### config.mk
export PLATFORM = asap7
export DESIGN_NAME = lsu
export DESIGN_NICKNAME = d
export VERILOG_FILES = /design/src/rtl/riscv_pkg.sv /design/src/rtl/lsu_align.sv /design/src/rtl/lsu.sv
export SDC_FILE = /design/constraint.sdc
export NUM_CORES = 1
export LEC_CHECK = 0
export ABC_AREA = 1
export CAP_MARGIN = 5
export CORE_AREA = 1.2 1.2 15.9 17.6
export CORNER = TC
export CTS_CLUSTER_DIAMETER = 50
export DETAILED_ROUTE_END_ITERATION = 8
export DIE_AREA = 0 0 17.1 18.8
export DONT_BUFFER_PORTS = 1
export GPL_TIMING_DRIVEN = 0
export PLACE_DENSITY = 0.93
export RECOVER_POWER = 25
export SYNTH_ARGS = -nofsm -noshare
export SYNTH_HDL_FRONTEND = slang
export SYNTH_SLANG_ARGS = --single-unit
### constraint.sdc
# times in ps, capacitances in fF
create_clock -name clk_i -period 380 [get_ports clk_i]
set_input_delay 19 -clock clk_i [delete_from_list [all_inputs] [get_ports clk_i]]
set_output_delay 19 -clock clk_i [all_outputs]
set_load 3 [all_outputs]
### src/rtl/riscv_pkg.sv
// Shared yarc core types: memory operations, trap causes, LSU FSM states and
// small decode helpers used by the load/store unit.
package riscv_pkg;

  typedef enum logic [3:0] {
    MEM_NOP = 4'd0,
    MEM_LB  = 4'd1,
    MEM_LH  = 4'd2,
    MEM_LW  = 4'd3,
    MEM_LBU = 4'd4,
    MEM_LHU = 4'd5,
    MEM_SB  = 4'd6,
    MEM_SH  = 4'd7,
    MEM_SW  = 4'd8
  } mem_oper_t;

  typedef enum logic [3:0] {
    NO_TRAP               = 4'd0,
    INSTR_ADDR_MISALIGNED = 4'd1,
    ILLEGAL_INSTR         = 4'd2,
    BREAKPOINT            = 4'd3,
    LOAD_ADDR_MISALIGNED  = 4'd4,
    STORE_ADDR_MISALIGNED = 4'd5,
    ECALL_M               = 4'd6
  } exc_t;

  typedef enum logic [1:0] {
    IDLE        = 2'd0,
    WAIT_GNT    = 2'd1,
    WAIT_RVALID = 2'd2
  } lsu_state_t;

  function automatic logic is_load(input mem_oper_t op);
    return (op == MEM_LB) || (op == MEM_LH) || (op == MEM_LW) ||
           (op == MEM_LBU) || (op == MEM_LHU);
  endfunction

  function automatic logic is_store(input mem_oper_t op);
    return (op == MEM_SB) || (op == MEM_SH) || (op == MEM_SW);
  endfunction

  // Halfwords need addr[0]==0, words need addr[1:0]==0.
  function automatic logic is_misaligned(input mem_oper_t op, input logic [1:0] lo);
    case (op)
      MEM_LH, MEM_LHU, MEM_SH: return lo[0];
      MEM_LW, MEM_SW:          return (lo != 2'b00);
      default:                 return 1'b0;
    endcase
  endfunction

endpackage

### src/rtl/lsu_align.sv
// Combinational lane logic for the LSU: byte enables and lane-replicated
// store data on the way out, byte/halfword extract and extend on the way in.
// Low address bits below natural alignment are ignored, so a halfword uses
// addr[1] only and a word uses neither bit.
module lsu_align
  import riscv_pkg::*;
(
  input  mem_oper_t   mem_oper_i,
  input  logic [1:0]  addr_lo_i,
  input  logic [31:0] store_data_i,
  input  logic [31:0] rdata_i,
  output logic [3:0]  be_o,
  output logic [31:0] wdata_o,
  output logic [31:0] load_data_o
);

  logic [7:0]  rdata_bytes [4];
  logic [7:0]  byte_sel;
  logic [15:0] half_sel;

  for (genvar gi = 0; gi < 4; gi++) begin : g_bytes
    assign rdata_bytes[gi] = rdata_i[8*gi +: 8];
  end

  // Byte enables by access size, and store data replicated across all lanes
  always_comb begin
    be_o    = 4'b0000;
    wdata_o = store_data_i;
    case (mem_oper_i)
      MEM_LB, MEM_LBU, MEM_SB: be_o = 4'b0001 << addr_lo_i;
      MEM_LH, MEM_LHU, MEM_SH: be_o = 4'b0011 << {addr_lo_i[1], 1'b0};
      MEM_LW, MEM_SW:          be_o = 4'b1111;
      default:                 be_o = 4'b0000;
    endcase
    case (mem_oper_i)
      MEM_SB:  wdata_o = {4{store_data_i[7:0]}};
      MEM_SH:  wdata_o = {2{store_data_i[15:0]}};
      default: wdata_o = store_data_i;
    endcase
  end

  // Select the addressed byte/halfword of the read word and extend it
  always_comb begin
    byte_sel = rdata_bytes[addr_lo_i];
    half_sel = addr_lo_i[1] ? rdata_i[31:16] : rdata_i[15:0];
    case (mem_oper_i)
      MEM_LB:  load_data_o = {{24{byte_sel[7]}}, byte_sel};
      MEM_LBU: load_data_o = {24'h000000, byte_sel};
      MEM_LH:  load_data_o = {{16{half_sel[15]}}, half_sel};
      MEM_LHU: load_data_o = {16'h0000, half_sel};
      default: load_data_o = rdata_i;
    endcase
  end

endmodule

### src/rtl/lsu.sv
// yarc MEM stage: load/store unit on a req/gnt/rvalid data bus.
// One transaction outstanding at most; the pipeline is stalled while it runs.
// Optional build macro YARC_LSU_MISALIGN_TRAP_EN: when defined, misaligned
// halfword/word accesses trap instead of being issued with masked low bits.
module lsu
  import riscv_pkg::*;
(
  input  logic        clk_i,
  input  logic        rstn_i,
  input  logic [31:0] alu_result_i,
  input  logic [31:0] alu_oper2_i,
  input  mem_oper_t   mem_oper_i,
  input  logic        write_rd_i,
  input  logic [4:0]  rd_addr_i,
  input  logic [31:0] pc_i,
  input  logic        instr_valid_i,
  input  exc_t        trap_i,
  input  logic        flush_i,
  output logic        stall_o,
  output logic        dmem_req_o,
  output logic        dmem_we_o,
  output logic [3:0]  dmem_be_o,
  output logic [31:0] dmem_addr_o,
  output logic [31:0] dmem_wdata_o,
  input  logic        dmem_gnt_i,
  input  logic        dmem_rvalid_i,
  input  logic [31:0] dmem_rdata_i,
  output logic [31:0] rd_data_o,
  output logic        write_rd_o,
  output logic [4:0]  rd_addr_o,
  output logic [31:0] pc_o,
  output logic        instr_valid_o,
  output exc_t        trap_o
);

  lsu_state_t  state_reg, state_next;
  logic        kill_reg, kill_next;
  logic [31:0] req_addr_reg;
  logic [31:0] req_wdata_reg;
  logic [3:0]  req_be_reg;
  logic        req_we_reg;
  logic [1:0]  req_lo_reg;
  mem_oper_t   req_oper_reg;

  mem_oper_t   align_oper;
  logic [1:0]  align_lo;
  logic [3:0]  align_be;
  logic [31:0] align_wdata;
  logic [31:0] load_data;

  logic        is_mem_op;
  logic        misalign;
  logic        access;
  logic        wb_bubble;
  logic [31:0] wb_data_next;
  logic        wb_write_rd_next;
  logic        wb_valid_next;
  exc_t        wb_trap_next;

  assign is_mem_op = is_load(mem_oper_i) | is_store(mem_oper_i);

`ifdef YARC_LSU_MISALIGN_TRAP_EN
  assign misalign = instr_valid_i & is_misaligned(mem_oper_i, alu_result_i[1:0]);
`else
  assign misalign = 1'b0;
`endif

  // A live, untrapped, unflushed memory op starts a bus transaction
  assign access = instr_valid_i & is_mem_op & (trap_i == NO_TRAP) & ~flush_i & ~misalign;

  // Lane logic sees the incoming op in IDLE and the captured op afterwards
  always_comb begin
    align_oper = mem_oper_i;
    align_lo   = alu_result_i[1:0];
    if (state_reg != IDLE) begin
      align_oper = req_oper_reg;
      align_lo   = req_lo_reg;
    end
  end

  lsu_align u_align (
    .mem_oper_i   (align_oper),
    .addr_lo_i    (align_lo),
    .store_data_i (alu_oper2_i),
    .rdata_i      (dmem_rdata_i),
    .be_o         (align_be),
    .wdata_o      (align_wdata),
    .load_data_o  (load_data)
  );

  // FSM next state, bus request and stall
  always_comb begin
    state_next   = state_reg;
    kill_next    = kill_reg;
    stall_o      = 1'b0;
    dmem_req_o   = 1'b0;
    dmem_we_o    = 1'b0;
    dmem_be_o    = 4'b0000;
    dmem_addr_o  = req_addr_reg;
    dmem_wdata_o = req_wdata_reg;
    case (state_reg)
      IDLE: begin
        dmem_addr_o  = {alu_result_i[31:2], 2'b00};
        dmem_wdata_o = align_wdata;
        if (access) begin
          dmem_req_o = 1'b1;
          dmem_we_o  = is_store(mem_oper_i);
          dmem_be_o  = align_be;
          stall_o    = 1'b1;
          if (dmem_gnt_i) state_next = WAIT_RVALID;
          else            state_next = WAIT_GNT;
        end
      end
      WAIT_GNT: begin
        dmem_req_o = 1'b1;
        dmem_we_o  = req_we_reg;
        dmem_be_o  = req_be_reg;
        stall_o    = 1'b1;
        if (flush_i)    kill_next  = 1'b1;
        if (dmem_gnt_i) state_next = WAIT_RVALID;
      end
      WAIT_RVALID: begin
        stall_o = ~dmem_rvalid_i;
        if (flush_i) kill_next = 1'b1;
        if (dmem_rvalid_i) begin
          state_next = IDLE;
          kill_next  = 1'b0;
        end
      end
      default: state_next = IDLE;
    endcase
  end

  // State and kill flag
  always_ff @(posedge clk_i or negedge rstn_i) begin
    if (!rstn_i) begin
      state_reg <= IDLE;
      kill_reg  <= 1'b0;
    end else begin
      state_reg <= state_next;
      kill_reg  <= kill_next;
    end
  end

  // Capture the request on its first cycle so it stays stable until grant
  always_ff @(posedge clk_i or negedge rstn_i) begin
    if (!rstn_i) begin
      req_addr_reg  <= 32'h0;
      req_wdata_reg <= 32'h0;
      req_be_reg    <= 4'b0000;
      req_we_reg    <= 1'b0;
      req_lo_reg    <= 2'b00;
      req_oper_reg  <= MEM_NOP;
    end else if (state_reg == IDLE && access) begin
      req_addr_reg  <= {alu_result_i[31:2], 2'b00};
      req_wdata_reg <= align_wdata;
      req_be_reg    <= align_be;
      req_we_reg    <= is_store(mem_oper_i);
      req_lo_reg    <= alu_result_i[1:0];
      req_oper_reg  <= mem_oper_i;
    end
  end

  // A flush now, or an earlier flush of the outstanding access, yields a bubble
  assign wb_bubble = flush_i | ((state_reg == WAIT_RVALID) & kill_reg);

  // MEM/WB next values: load result, misalignment trap, or pass-through
  always_comb begin
    wb_data_next     = alu_result_i;
    wb_write_rd_next = write_rd_i & ~is_store(mem_oper_i) & ~misalign;
    wb_valid_next    = instr_valid_i;
    wb_trap_next     = trap_i;
    if (state_reg == WAIT_RVALID && is_load(req_oper_reg)) wb_data_next = load_data;
    if (trap_i == NO_TRAP && misalign) begin
      if (is_load(mem_oper_i)) wb_trap_next = LOAD_ADDR_MISALIGNED;
      else                     wb_trap_next = STORE_ADDR_MISALIGNED;
    end
    if (wb_bubble) begin
      wb_write_rd_next = 1'b0;
      wb_valid_next    = 1'b0;
      wb_trap_next     = NO_TRAP;
    end
  end

  // MEM/WB pipeline registers advance whenever the stage is not stalled
  always_ff @(posedge clk_i or negedge rstn_i) begin
    if (!rstn_i) begin
      rd_data_o     <= 32'h0;
      write_rd_o    <= 1'b0;
      rd_addr_o     <= 5'd0;
      pc_o          <= 32'h0;
      instr_valid_o <= 1'b0;
      trap_o        <= NO_TRAP;
    end else if (!stall_o) begin
      rd_data_o     <= wb_data_next;
      write_rd_o    <= wb_write_rd_next;
      rd_addr_o     <= rd_addr_i;
      pc_o          <= pc_i;
      instr_valid_o <= wb_valid_next;
      trap_o        <= wb_trap_next;
    end
  end

endmodule

## Word-level counts from Yosys, hierarchy flattened

Index checks and enable logic that the tools add are counted.
W data, S select, Z words.

| operators by class | value |
|---|---|
| add/subtract/negate cells | 0 |
| multiply operators | 0 |
| div/mod/pow operators | 0 |
| order comparisons | 1 |
| equality and inequality tests | 26 |
| shift-type cells | 2 |
| multiplexer cells | 30 |
| bitwise operators | 11 |
| reduce and logical (&&, ||, !) cells | 20 |

Operators by type and width:

| operator | count |
|---|---|
| $pmux W32 S4 | 1 |
| $mux W32 | 3 |
| $pmux W32 S2 | 1 |
| $eq A4 B3 Y1 const B | 10 |
| $eq A4 B2 Y1 const B | 6 |
| $bmux W8 S2 | 1 |
| $mux W16 | 1 |
| $mux W8 | 2 |
| $eq A4 B1 Y1 const B | 3 |
| $mux W4 | 3 |
| $pmux W4 S3 | 1 |
| $logic_or A1 B1 Y1 | 10 |
| $mux W2 | 5 |
| $eq A4 B4 Y1 const B | 2 |
| $pmux W4 S2 | 1 |
| $mux W1 | 6 |
| $ne A2 B2 Y1 const B | 3 |
| $pmux W1 S2 | 3 |
| $pmux W2 S3 | 1 |
| $reduce_or A3 Y1 | 2 |
| $and A1 B1 Y1 | 5 |
| $logic_not A4 Y1 | 1 |
| $reduce_bool A2 Y1 | 2 |
| $shl A1 B2 Y4 const A | 1 |
| 12 further kinds | 16 |

| storage, ports and cells | value |
|---|---|
| register bits after elaboration | 151 |
| bits in latches | 0 |
| RAM bits | 0 |
| ROM bits | 0 |
| input bits | 148 |
| memories | 0 |

## Logic depth before layout (Yosys ltp)

Gate-level depths: netlist (run 1).

| logic depth | value |
|---|---|
| depth after elaboration | 11 |
| depth in mapped cells | 13 |

## Modules after synthesis

Synthesis (run 1) repeated with hierarchy kept, for this count alone.

| unflattened totals | value |
|---|---|
| cells, all modules | 1282 |
| area, all modules | 162.392 um2 |

By module, submodules not included:

| module | times used | cells an instance | area an instance (um2) | seq. area each (um2) |
|---|---|---|---|---|
| lsu | 1 | 970 | 132.955 | 57.241 |
| lsu_align | 1 | 312 | 29.437 | 0.000 |

## Least setup slack after synthesis (run 1)

Ideal clock, no wire load.

| timing path | value |
|---|---|
| kind | reg-to-reg |
| start point | reg state_reg[1] |
| end point | reg rd_data_o[22] |
| library setup time | 22.8 ps |
| data arrival time | 311.9 ps |
| setup slack | 45.3 ps |
| stages on the path, launching flop included | 13 |
| cells stage by stage | DFFASRHQNx1 > BUFx12f > BUFx12f > AOI21x1 > NOR2x1 > NOR2x1 > OAI21x1 > NAND2x2 > NAND2x2 > NAND2x2 > BUFx12f > OAI21x1 > NAND2x1 |

| between the ends | value |
|---|---|
| word-level cells in the longest chain between the ends | 8 |
| elaborated cells between the ends (all ways) | 19 |
| classes of those cells | 6 x eq/ne; 9 x mux; 1 x bitwise; 3 x reduce/logical |

Ends and longest elaborated chain:

| element | line | RTL |
|---|---|---|
| start, declared | lsu.sv:36 | `lsu_state_t state_reg, state_next;` |
| start signal, assigned | lsu.sv:140 | `state_reg <= state_next;` |
| $reduce_bool A2 Y1 | lsu.sv:75 | `if (state_reg != IDLE) begin` |
| $mux W2 | lsu.sv:75 |  |
| $not A2 Y3 (implied by the code) | lsu_align.sv:44 | `byte_sel = rdata_bytes[addr_lo_i];` |
| $bmux W8 S2 | lsu_align.sv:44 |  |
| $mux W8 (implied by the code) (2 in series) | lsu_align.sv:44 |  |
| $pmux W32 S4 | lsu_align.sv:46 | `case (mem_oper_i)` |
| $mux W32 | lsu.sv:173 | `if (state_reg == WAIT_RVALID && is_load(req_oper_reg)) wb_data_next = load_data;` |
| end signal, assigned | lsu.sv:195 | `rd_data_o <= wb_data_next;` |
| end, declared | lsu.sv:28 | `output logic [31:0] rd_data_o,` |

Parallel ways exist; a longest one is shown, timed or not. The select of a mux whose other input is x is not followed.
A chain may end at the register's enable or synchronous reset.

## Final worst setup path (run 1)

| timing path | value |
|---|---|
| start point | reg state_reg[1] |
| end point | out dmem_be_o[3] |

| between the ends | value |
|---|---|
| word-level cells in the longest chain between the ends | 7 |
| elaborated cells between the ends (all ways) | 21 |
| classes of those cells | 9 x eq/ne; 2 x shift; 5 x mux; 5 x reduce/logical |

Ends and longest elaborated chain:

| element | line | RTL |
|---|---|---|
| $reduce_bool A2 Y1 | lsu.sv:75 |  |
| $mux W4 | lsu.sv:75 |  |
| $eq A4 B3 Y1, or another cell as far along | lsu_align.sv:29 | `case (mem_oper_i)` |
| $reduce_or A3 Y1 / $reduce_or A2 Y1 (equally long branches) | lsu_align.sv:29 |  |
| $pmux W4 S3 | lsu_align.sv:29 |  |
| $mux W4 | lsu.sv:105 | `if (access) begin` |
| $pmux W4 S2 * | lsu.sv:101 | `case (state_reg)` |
| end, declared | lsu.sv:22 | `output logic [3:0] dmem_be_o,` |

Mark *: on every way between the ends. The rest lies on a longest branch, timed or not.

==> flow_metrics.tcl, run 1 <==
set metrics [dict create \
    fin_nets 2081 \
    clock-sinks 151 \
    endpoint_kind "output pin" \
    m3_length_mm 3.12 \
    gp_congestion 0.600 \
    clk_pin_slew_worst_paths_ps 19 \
    numCtsBuffers 17 \
    path_buf_inv 2 \
    yosys.area.top_type_share 0.383 \
    grt_pass1_wl_mm 6.86 \
    layout_common_cells "BUFx2 (552), NOR2x1 (205), NAND2x1 (172), DFFASRHQNx1 (151), TIEHIx1 (151)" \
    violations "hold timing, capacitance limit, slew limit, setup timing" \
    syn-cell-area_um2 150 \
    dp_hpwl_mm 2.89 \
    whs_ps -1.59 \
    status "finished with violations" \
    drt-m2-wl_mm 1.43 \
    fin_tns_setup_ps -1779 \
    min_period_ps 432 \
    synth.distinct_cells 31 \
    yosys_warnings 1 \
    avgSynthCellArea_um2 0.128 \
    overflow 0 \
    clk_latency_ps 87 \
    hp-class "input pin to flip-flop" \
    die_h_um 18.8 \
    timing.final.ws_setup_ps -52.3 \
    fillCellCount 603 \
    path_max_fanout 4 \
    place_ws_ps 6.73 \
    clock_skew_ps 6.21 \
    setup_viol 122 \
    leakage_nw 166 \
    critical_path.cell_chain "BUFx4 -> AOI21x1 -> AOI21x1 -> BUFx6f -> NOR2x2 -> NAND2x1 -> NAND2x2 -> NOR2x2 -> OAI21x1 -> OAI21x1 -> NAND2x1" \
    seq_area_frac_synth 0.383 \
    max_stage_delay_ps 71 \
    critPathRequiredTime_ps 361 \
    cp_top_family "simple AND/OR/NAND/NOR gates" \
    antenna_left 0 \
    io_buffer_count 0 \
    drt_first_pass_iters 7 \
    slew_violations 152 \
    grt_pass1_vias 12300 \
    drt-vias-per-instance 7.76 \
    dieArea_um2 321 \
    first_iter_violations 372 \
    ios 294 \
    ir_worst_vdd_mv 8.43 \
    yosys-top-cells-area "DFFASRHQNx1 (38%), NOR2x1 (12%), NAND2x1 (10%)" \
    critical_path.startpoint_type "flip-flop" \
    drc 0 \
    wl_per_cell_um 2.97 \
    yosysTopAreaCell "DFFASRHQNx1" \
    cpMaxStageDelayCell "DFFASRHQNx1" \
    rows 60 \
    antenna_cells 0 \
    ys_ff_latch 151 \
    route.m4.wl_mm 1.08 \
    grt_max_degree 152 \
    route.vias.total 16000 \
    initial_utilization 0.631 \
    synth_cells 1170 \
    final_hold_viol_count 1 \
    power_density_nw_per_um2 18400 \
    coreArea_um2 237 \
    fin_crit_sh 1.14 \
    synthToLayoutAreaGrowth_pct 43.3 \
    maxCapViolCount 1 \
    tightest_slew_ps 694 \
    max_slew_margin -1.17 \
    cts_tree "built" \
    rsz0062_at_grt "yes" \
    routed_wl_mm 6.14 \
    track_usage 0.168 \
    fmax_mhz 2310 \
    ctsHtreeMaxLevel 4 \
    clockRootBuffer "BUFx4" \
    final_common_cell "BUFx2" \
    path_class "flip-flop to output pin" \
    cts.path.max_buffers 2 \
    drive_gt1_frac 0.424 \
    arrival_ps 413 \
    die_x_um 17.1 \
]
==> routing by layer <==
layer / track usage / part of all wire / vias up
M7: 0 / 0.00016 / -
M6: 0 / 0 / 2
M5: 0.0647 / 0.081 / 4
M4: 0.0703 / 0.18 / 481
M3: 0.354 / 0.51 / 2381
M2: 0.339 / 0.23 / 8062
M1: - / - / 5089
==> tightest hold or removal path, delay by kind of cell <==
family | cells | cell delay [ps]
simple gates | 2 | 18
compound gates | 3 | 48
buf+inv | 1 | 18
==> Yosys cell counts, drive strengths merged <==
cell type and instances:
NOR2 222, NAND2 196, AO21 152, DFFASRHQN 151, INV 130, OAI21 114, BUF 71, OA21 41
AOI21 35, AND3 21, AND2 10, AO22 6, NAND3 6, OR3 4, NOR3 3, OAI22 2
AND4 1, AOI22 1, OA22 1, OR4 1, TIEHI 1, TIELO 1
==> through the flow <==
step / cells / instance area (µm²) / power, mW / util
after CTS: 1792 / 192 / 3.53 / 0.808
after detailed placement: 1441 / 160 / 2.81 / 0.673
after global routing: 2065 / 214 / 4.00 / 0.904
after global placement: 1441 / 160 / 2.78 / 0.673
after floorplan: 1321 / 156 / 2.59 / -
final: 2065 / 214 / 3.94 / 0.904
==> cell families after synthesis <==
group,Yosys count,share of synthesized area
AND/OR/NAND/NOR,464,0.289
AO/OA/AOI/OAI,352,0.242
buffers and inverters,201,0.0851
flip-flops,151,0.383
other,2,0.000585
==> final timing paths <==
kind	cells past startpoint	from	to	slack, ps
worst max-delay path	11	state_reg[1]	dmem_be_o[3]	-52
worst min-delay path	6	dmem_rdata_i[23]	rd_data_o[7]	-2
worst max register to register	15	state_reg[1]	rd_data_o[8]	-30
worst min register to register	1	req_wdata_reg[28]	req_wdata_reg[28]	69
max in group asynchronous	4	rstn_i	req_oper_reg[3]	104
min in group asynchronous	4	rstn_i	rd_data_o[5]	127
==> where the power goes <==
| group | internal, mW | leakage, nW | switching, mW |
|---|---|---|---|
| Combinational | 1.00 | 131 | 1.59 |
| Clock | 0.210 | 7.03 | 0.237 |
| Sequential | 0.750 | 28.0 | 0.157 |
| Total | 1.96 | 166 | 1.98 |
==> repair_timing <==
item / in CTS / in global routing
setup buffers: 21 / 39
endpoints found under the setup margin: 51 / 102
hold buffers: 300 / 231
pin swaps: 21 / 33
gates cloned: 1 / 5
endpoints found under the hold margin: 298 / 125
==> area by class of cell <==
cell class	instances	area, µm²	area share
plain buffers	68	8.18	0.0382
clock buffers	17	3.37	0.0157
clock inverters	14	3.38	0.0158
inverters	130	5.89	0.0275
multi-input cells	817	80.8	0.377
flip-flops and latches	151	57.2	0.267
well taps	120	3.50	0.0163
tie cells	153	6.69	0.0312
repair buffers	595	45.2	0.211
(Power assumes the default switching activity.)
==> run 2: changes to the inputs <==
Settings changed: ABC_AREA 1 to 0, CORE_AREA 1.2 1.2 15.9 17.6 to 1.2 1.2 15 16.5, DIE_AREA 0 0 17.1 18.8 to 0 0 16.2 17.7.
==> run 2 against run 1 <==
The flow finishes with violations (capacitance limit, slew limit, setup timing). Final cell count is 9.0% lower. Routed wire length is 8.3% higher. Sequential power is 40% lower. Clock skew is 0.36 ps lower. Critical path depth is 2 lower. Critical path type unchanged. Highest routed layer unchanged.
==> flow_metrics.tcl, run 2 <==
set metrics [dict create \
    gp_congestion 0.596 \
    rsz0062_at_grt "yes" \
    synth_cells 996 \
    power.switching_mw 0.570 \
    ir_worst_vdd_mv 3.95 \
    final_common_cell "BUFx2" \
    fin_crit_sh 1.20 \
    power_density_nw_per_um2 7780 \
    first_iter_violations 719 \
    drc 0 \
    ios 294 \
    seq_area_frac_synth 0.438 \
    power_frac_comb 0.318 \
    die_h_um 17.7 \
    cts.path.max_buffers 2 \
    min_period_ps 456 \
    path_class "flip-flop to output pin" \
    yosys-top-cells-area "DFFASRHQNx1 (44%), AO21x1 (14%), NOR2x1 (6.5%)" \
    timing.final.ws_setup_ps -75.6 \
    synth.distinct_cells 32 \
    drt_first_pass_iters 4 \
    clockRootBuffer "BUFx4" \
    fillCellCount 352 \
    leakage_nw 162 \
    layoutNonFillerInstCount 1880 \
    yosysTopAreaCell "DFFASRHQNx1" \
    clkPwrFrac 0.321 \
    rows 56 \
    whs_ps 0.200 \
    dp.cells 1259 \
    maxCapViolCount 1 \
    endpoint_kind "output pin" \
    yosys_warnings 1 \
    fin_nets 1903 \
    track_usage 0.190 \
    max_slew_margin -1.23 \
    yosys.area.top_type_share 0.438 \
    grt_pass1_vias 11700 \
    antenna_left 0 \
    synthToLayoutAreaGrowth_pct 48.8 \
    syn-cell-area_um2 131 \
    fin_tns_setup_ps -2508 \
    ctsHtreeMaxLevel 4 \
    setup_viol 117 \
    path_max_fanout 5 \
    finalInstanceArea_um2 195 \
    clk_latency_ps 89 \
    hp-class "input pin to flip-flop" \
    initial_utilization 0.630 \
    clk_pin_slew_worst_paths_ps 24 \
    intPower_mw 0.943 \
    numCtsBuffers 17 \
    m3_length_mm 2.97 \
    utilization 0.938 \
    grt_pass1_wl_mm 6.83 \
    clock_skew_ps 5.85 \
    coreArea_um2 207 \
    route.m4.wl_mm 1.60 \
    io_buffer_count 0 \
    drive_gt1_frac 0.506 \
    cts_tree "built" \
    clock-sinks 151 \
    drt-vias-per-instance 8.62 \
    slew_violations 152 \
    switching_share 0.377 \
    synth_flop_cell "DFFASRHQNx1" \
    layout_common_cells "BUFx2 (577), AO21x1 (203), DFFASRHQNx1 (151), TIEHIx1 (151), NOR2x1 (96)" \
    place_ws_ps -49.4 \
    p_seq_frac 0.361 \
    power_mw 1.51 \
    placedInstanceArea_um2 141 \
    final_hold_viol_count 0 \
    die_x_um 16.2 \
    antenna_cells 0 \
    dp_hpwl_mm 2.68 \
    ys_async_sr_fraction 1.00 \
    arrival_ps 437 \
    routed_wl_mm 6.65 \
    route.vias.total 16200 \
    tightest_slew_ps 714 \
    grt_max_degree 152 \
    critPathRequiredTime_ps 361 \
    status "finished with violations" \
    violations "capacitance limit, slew limit, setup timing" \
    synth_common_cells "AO21x1 (213), DFFASRHQNx1 (151), NOR2x1 (97), INVx1 (95), AND2x2 (79)" \
    yosysMostFrequentCell "AO21x1" \
    ys_ff_latch 151 \
    avgSynthCellArea_um2 0.131 \
    dieArea_um2 287 \
    fmax_mhz 2200 \
    wl_per_cell_um 3.53 \
    overflow 0 \
    critical_path.startpoint_type "flip-flop" \
    drt-m2-wl_mm 1.29 \
]
## run 2: cell type report
class                      count  area, µm²  share of cell area
tap                          112       3.27              0.0168
multi-input combinational    676       64.9               0.333
timing repair buffer         591       44.7               0.230
clock inverter                15       3.35              0.0172
clock buffer                  17       3.37              0.0173
tie                          153       6.69              0.0344
inverter                      96       4.24              0.0218
buffer                        69       6.75              0.0347
sequential                   151       57.2               0.294
## run 2: power groups by stage
| stage | sequential (mW) | clock (mW) | combinational (mW) |
|---|---|---|---|
| 6_report | 0.547 | 0.486 | 0.481 |
| 5_1_grt | 0.547 | 0.490 | 0.484 |
| 4_1_cts | 0.535 | 0.459 | 0.376 |
| 3_5_place_dp | 0.544 | 0 | 0.267 |
| 3_3_place_gp | 0.542 | 0 | 0.262 |
| 2_1_floorplan | 0.538 | 0 | 0.243 |
## run 2: worst max-delay path, stage by stage, from the launching register on
cell and delay (ps):
DFFASRHQNx1 73, BUFx3 29, NAND2x2 19, BUFx6f 25, OAI21x1 19, OA211x2 50
AO21x1 31, AO21x1 31, AND2x2 27, OR3x1 42
## run 2: logic make-up after synthesis
group           after synthesis  synth area share
flops                       151             0.438
xor+xnor                      1           0.00123
simple gates                327             0.221
buf+inv                     167            0.0723
compound gates              348             0.266
other cells                   2          0.000669
## run 2: repair_timing
| item | 4_1_cts | 5_1_grt |
|---|---|---|
| endpoints found under the hold margin | 298 | 126 |
| hold buffers | 266 | 273 |
| cloned | 3 | 2 |
| endpoints found under the setup margin | 70 | 82 |
| setup buffers | 33 | 15 |
| pin swaps | 24 | 23 |
## run 2: path summary, 6_finish.rpt
kind | start | endpoint | slack [ps] | cells past startpoint
worst max-delay path | state_reg[1] | dmem_be_o[2] | -76 | 9
min in group asynchronous | rstn_i | pc_o[10] | 137 | 4
worst min-delay path | pc_i[26] | pc_o[26] | 0.2 | 5
worst min register to register | rd_data_o[15] | rd_data_o[15] | 63 | 1
max in group asynchronous | rstn_i | req_wdata_reg[21] | 96 | 4
worst max register to register | state_reg[1] | rd_data_o[23] | -29 | 13
## run 2: per-layer routing
metal / track usage / share of wire / vias to the layer above
M7: 0 / 0.0021 / -
M6: 0 / 0.0065 / 6
M5: 0.0897 / 0.11 / 71
M4: 0.0920 / 0.24 / 774
M3: 0.406 / 0.45 / 3130
M2: 0.345 / 0.19 / 7519
M1: - / - / 4702
